$ cat config.mk
export PLATFORM = asap7
export DESIGN_NAME = receptor_transacciones_i2c
export DESIGN_NICKNAME = d
export VERILOG_FILES = /design/src/rtl/receptor_transacciones_i2c.sv
export SDC_FILE = /design/constraint.sdc
export NUM_CORES = 1
export LEC_CHECK = 0
export CORE_MARGIN = 1
export CORE_UTILIZATION = 55
export CORNER = WC
export DETAILED_ROUTE_END_ITERATION = 12
export DONT_BUFFER_PORTS = 1
export GPL_TIMING_DRIVEN = 0
export PLACE_DENSITY = 0.73
export SYNTH_ARGS = -nofsm -noshare
export SYNTH_HDL_FRONTEND = slang
export SYNTH_SLANG_ARGS = --single-unit
$ cat constraint.sdc
# times in ps, capacitances in fF
create_clock -name clk -period 1010 [get_ports clk]
set_clock_uncertainty 15 [all_clocks]
set_input_delay 50.5 -clock clk [delete_from_list [all_inputs] [get_ports clk]]
set_output_delay 50.5 -clock clk [all_outputs]
set_load 3 [all_outputs]
$ cat src/rtl/receptor_transacciones_i2c.sv
// receptor_transacciones_i2c: I2C target clocked by clk; decodes START/STOP, ACKs its own
// address, captures written words and serializes read words back to the generator.
module receptor_transacciones_i2c #(
    parameter int DATA_W = 16,
    parameter int ADDR_W = 7
) (
    input  logic              clk,
    input  logic              rst,
    input  logic              SCL,
    input  logic              SDA_OE,
    input  logic              SDA_OUT,
    input  logic [ADDR_W-1:0] I2C_ADDR,
    input  logic [DATA_W-1:0] RD_DATA,
    output logic              SDA_IN,
    output logic [DATA_W-1:0] WR_DATA,
    output logic              WR_VALID,
    output logic              RD_REQ,
    output logic              BUSY
);
    localparam int CW = $clog2(DATA_W);
    typedef enum logic [2:0] {IDLE, ADDR, ACK_A, WR, ACK_W, RD, ACK_R, WAIT_STOP} state_t;
    state_t            state_q;
    logic              scl_q, sda_q, rnw_q, ph_q;
    logic [CW-1:0]     cnt_q;
    logic [DATA_W-2:0] rx_q;
    logic [DATA_W-1:0] tx_q;
    logic              sda, scl_rise, scl_fall, start, stop;
    assign sda      = SDA_OE ? SDA_OUT : SDA_IN;
    assign scl_rise = SCL & ~scl_q;
    assign scl_fall = ~SCL & scl_q;
    assign start    = scl_q & SCL & sda_q & ~sda;
    assign stop     = scl_q & SCL & ~sda_q & sda;
    assign BUSY     = state_q != IDLE;
    // ph_q marks the second half of an ACK slot (ACK_A/ACK_W driving, ACK_R reload pending)
    always_ff @(posedge clk) begin
        if (rst) begin
            state_q  <= IDLE;
            scl_q    <= 1'b1;
            sda_q    <= 1'b1;
            rnw_q    <= 1'b0;
            ph_q     <= 1'b0;
            cnt_q    <= '0;
            rx_q     <= '0;
            tx_q     <= '0;
            SDA_IN   <= 1'b1;
            WR_DATA  <= '0;
            WR_VALID <= 1'b0;
            RD_REQ   <= 1'b0;
        end else begin
            scl_q    <= SCL;
            sda_q    <= sda;
            WR_VALID <= 1'b0;
            RD_REQ   <= 1'b0;
            if (stop) begin
                state_q <= IDLE;
                SDA_IN  <= 1'b1;
                cnt_q   <= '0;
                ph_q    <= 1'b0;
            end else if (start) begin
                state_q <= ADDR;
                SDA_IN  <= 1'b1;
                cnt_q   <= '0;
                ph_q    <= 1'b0;
            end else begin
                case (state_q)
                    ADDR: if (scl_rise) begin
                        rx_q  <= {rx_q[DATA_W-3:0], sda};
                        cnt_q <= cnt_q + 1'b1;
                        if (cnt_q == CW'(ADDR_W)) begin
                            cnt_q   <= '0;
                            rnw_q   <= sda;
                            ph_q    <= 1'b0;
                            state_q <= (rx_q[ADDR_W-1:0] == I2C_ADDR) ? ACK_A : WAIT_STOP;
                        end
                    end
                    ACK_A, ACK_W: if (scl_fall) begin
                        ph_q  <= ~ph_q;
                        cnt_q <= '0;
                        if (!ph_q) begin
                            SDA_IN <= 1'b0;
                        end else if (state_q == ACK_A && rnw_q) begin
                            state_q <= RD;
                            RD_REQ  <= 1'b1;
                            tx_q    <= RD_DATA;
                            SDA_IN  <= RD_DATA[DATA_W-1];
                        end else begin
                            state_q <= WR;
                            SDA_IN  <= 1'b1;
                        end
                    end
                    WR: if (scl_rise) begin
                        rx_q  <= {rx_q[DATA_W-3:0], sda};
                        cnt_q <= cnt_q + 1'b1;
                        if (cnt_q == CW'(DATA_W - 1)) begin
                            WR_DATA  <= {rx_q, sda};
                            WR_VALID <= 1'b1;
                            ph_q     <= 1'b0;
                            state_q  <= ACK_W;
                        end
                    end
                    RD: if (scl_fall) begin
                        cnt_q <= cnt_q + 1'b1;
                        if (cnt_q == CW'(DATA_W - 1)) begin
                            SDA_IN  <= 1'b1;
                            ph_q    <= 1'b0;
                            state_q <= ACK_R;
                        end else begin
                            SDA_IN <= tx_q[DATA_W-2];
                            tx_q   <= tx_q << 1;
                        end
                    end
                    ACK_R: begin
                        if (scl_rise && !ph_q) begin
                            if (!sda) begin
                                RD_REQ <= 1'b1;
                                tx_q   <= RD_DATA;
                                ph_q   <= 1'b1;
                            end else begin
                                state_q <= WAIT_STOP;
                            end
                        end else if (scl_fall && ph_q) begin
                            state_q <= RD;
                            SDA_IN  <= tx_q[DATA_W-1];
                            cnt_q   <= '0;
                            ph_q    <= 1'b0;
                        end
                    end
                    default: SDA_IN <= 1'b1;
                endcase
            end
        end
    end
endmodule
==> flow_metrics.env <==
export IMPL_outcome="complete, no violations"
export IMPL_drtIter0Drc=81
export IMPL_synth_top_cell_area_share_pct=34.7
export IMPL_clockRootBuffer="BUFx2"
export IMPL_dpl_hpwl_um=675
export IMPL_fin_crit_ps=522
export IMPL_cts_resized=0
export IMPL_final_cells=519
export IMPL_dp_cells=481
export IMPL_cts_tree="built"
export IMPL_synth_top_flop_cell="DFFHQNx1"
export IMPL_syn_area_um2=51.2
export IMPL_cp_start_kind="register"
export IMPL_power_leakage_nw=756
export IMPL_crit_path_frequent_cell="AOI211x1"
export IMPL_critPathTopFamily="compound AO/OA/AOI/OAI gates"
export IMPL_row_count=35
export IMPL_yosys_area_share_adder_pct=0
export IMPL_syn_to_final_growth_pct=11.0
export IMPL_synth_area_leader_cell="DFFHQNx1"
export IMPL_clk_path_buf_depth=2
export IMPL_synth_cell_types=34
export IMPL_yosysSeqAreaShare_pct=34.7
export IMPL_crit_buf_inv=3
export IMPL_clk_latency_ps=97
export IMPL_start_util_pct=56.4
export IMPL_drv_cap=0
export IMPL_crit_chain="BUFx6f > INVx2 > OR4x1 > OA21x2 > AOI211x1 > NAND2x2 > BUFx12f > AOI211x1"
export IMPL_clkTransAtPathRegs_ps=56
export IMPL_end_kind="register"
export IMPL_grt_max_degree=13
export IMPL_wl_per_cell_um=1.81
export IMPL_syn_inst=411
export IMPL_grt_pass1_wl_mm=1.53
export IMPL_synth_comb_area_leader="compound AO/OA/AOI/OAI gates"
export IMPL_viasPerCell=6.90
export IMPL_cts_buffers=9
export IMPL_p_per_area_nw_per_um2=3340
export IMPL_crit_slowest_cell="DFFHQNx1"
export IMPL_slew_viol_final=0
export IMPL_crit_type="reg -> reg"
export IMPL_routed_wl_um=939
export IMPL_postSynthAreaPerCell_um2=0.125
export IMPL_async_reset_ff_share_pct=0
export IMPL_synth_seq_cells=61
export IMPL_post_route_period_util_pct=51.7
export IMPL_vias=3579
export IMPL_dr_pass1_iters=2
export IMPL_arrival_ps=579
export IMPL_port_buffer_count=0
export IMPL_grt_pass1_vias=3366
export IMPL_grtUsageTotal_pct=8.72
export IMPL_vdd_drop_max_v=0.00123
export IMPL_post_synth_top_count_cell="DFFHQNx1"
export IMPL_required_ps=1067
export IMPL_nets=472
export IMPL_place_congestion=0.544
export IMPL_hold_path_class="in -> reg"
export IMPL_synthXorXnorAreaFrac_pct=2.82
export IMPL_synth_compound_area_share_pct=24.7
export IMPL_slowest_delay_ps=90
export IMPL_dieWidth_um=11.7
export IMPL_synthSimpleGateAreaFrac_pct=23.2
export IMPL_io_pins=48
export IMPL_coreArea_um2=90.8
export IMPL_worst_pin_slew_ps=167
export IMPL_hold_violations=0
export IMPL_grt_ovfl_total=0
export IMPL_cp_max_fo=10
export IMPL_max_freq_ghz=1.92
export IMPL_die_area_um2=136
export IMPL_finalSetupViolCount=0
export IMPL_synth_area_leaders="DFFHQNx1 35%, NAND2x1 9.2%, OA211x2 8.7%, BUFx2 7.3%, AOI211x1 6.5%"
export IMPL_drive_above_1_share_pct=40.8
export IMPL_finalSetupTns_ps=0
export IMPL_die_h_um=11.7
export IMPL_cts_sinks=61
export IMPL_drc=0
export IMPL_yosysWarnings=1
export IMPL_antenna_cells=0
export IMPL_synth_nets=439
export IMPL_htree_levels=3
export IMPL_synthTopCellsByCount="61 x DFFHQNx1, 54 x NAND2x1, 51 x BUFx2"
export IMPL_rsz0062_at_grt="false"
export IMPL_maxSlewHeadroom_pct=47.9
export IMPL_ant_nets=0
-- kinds of logic (layout without fill, tap and decap cells) --
family / Yosys count / in the layout
simple gates: 130 / 130
buf+inv: 108 / 146
compound gates: 103 / 103
flops: 61 / 61
xor+xnor: 9 / 9
-- flip-flops by register name (all words and copies together), names as in the netlist --
name      count
RD_REQ        1
SDA_IN        1
WR_DATA      16
WR_VALID      1
cnt_q         4
ph_q          1
rnw_q         1
rx_q         15
scl_q         1
sda_q         1
state_q       3
tx_q         16
-- power breakdown --
part,switching [W],internal (W)
Combinational,0.0000361,0.0000314
Sequential,0.00000509,0.0000685
Clock,0.0000233,0.0000247
-- placed cells by master, fill, tap and decap left out, drive strengths merged, types with 4 or more instances in the layout --
master	synthesis	final
AOI21	5	5
AND3	24	24
OAI21	4	4
AND2	7	7
OR2	4	4
INV	46	51
OA21	20	20
XNOR2	8	8
OR3	13	13
NAND2	55	55
OA211	38	38
OR4	6	6
BUF	62	95
AOI211	19	19
AO21	13	13
DFFHQN	61	61
NOR2	12	12
-- final timing paths --
kind	from	slack (ps)	end	cells after the start
setup reg to reg	state_q[2]	488	tx_q[11]	8
hold reg to reg	tx_q[7]	69	tx_q[7]	1
setup / recovery	state_q[2]	488	tx_q[11]	8
hold / removal	RD_DATA[2]	4	tx_q[2]	4
-- stage by stage --
| step | hold slack [ps] | instance area [µm²] | power (W) | utilization [%] | setup slack [ps] |
|---|---|---|---|---|---|
| after floorplan | 55.4 | 51.2 | 0.000135 | - | 532 |
| after global placement | 60.4 | 53.3 | 0.000142 | 58.6 | 503 |
| after detailed placement | 59.7 | 53.3 | 0.000142 | 58.6 | 505 |
| after CTS | 0.317 | 56.8 | 0.000190 | 62.6 | 494 |
| after global routing | 1.61 | 56.8 | 0.000196 | 62.6 | 465 |
| final | 4.05 | 56.8 | 0.000190 | 62.6 | 488 |
-- timing repair --
action / 4_1_cts / 5_1_grt
hold buffers: 22 / 0
setup endpoints to repair: 0 / 0
endpoints found under the hold margin: 26 / 0
setup buffers: 0 / 0
-- routing by layer --
layer / global-route usage, % / routed length, µm / vias to the layer above
M7: 0 / 0 / -
M6: 0 / 0 / 0
M5: 3.46 / 43 / 0
M4: 3.04 / 84 / 40
M3: 15.7 / 428 / 190
M2: 20.7 / 382 / 1922
M1: - / - / 1427
-- area by class of cell --
cell class	instances	area (µm²)
Multi-Input combinational cell	242	26.0
Clock inverter	5	0.437
Clock buffer	11	1.53
Buffer	62	5.44
Sequential cell	61	17.8
Tap cell	70	2.04
Timing Repair Buffer	22	1.60
Inverter	46	2.03
Fill cell	493	34.0
-- worst reg2reg max path: cells and delay by family (launching register included) --
kind / cells / stage delay [ps]
buf+inv: 3 / 109
simple gates: 2 / 135
flops: 1 / 90
compound gates: 3 / 149
No activity file was read; power rests on OpenSTA's default activity.
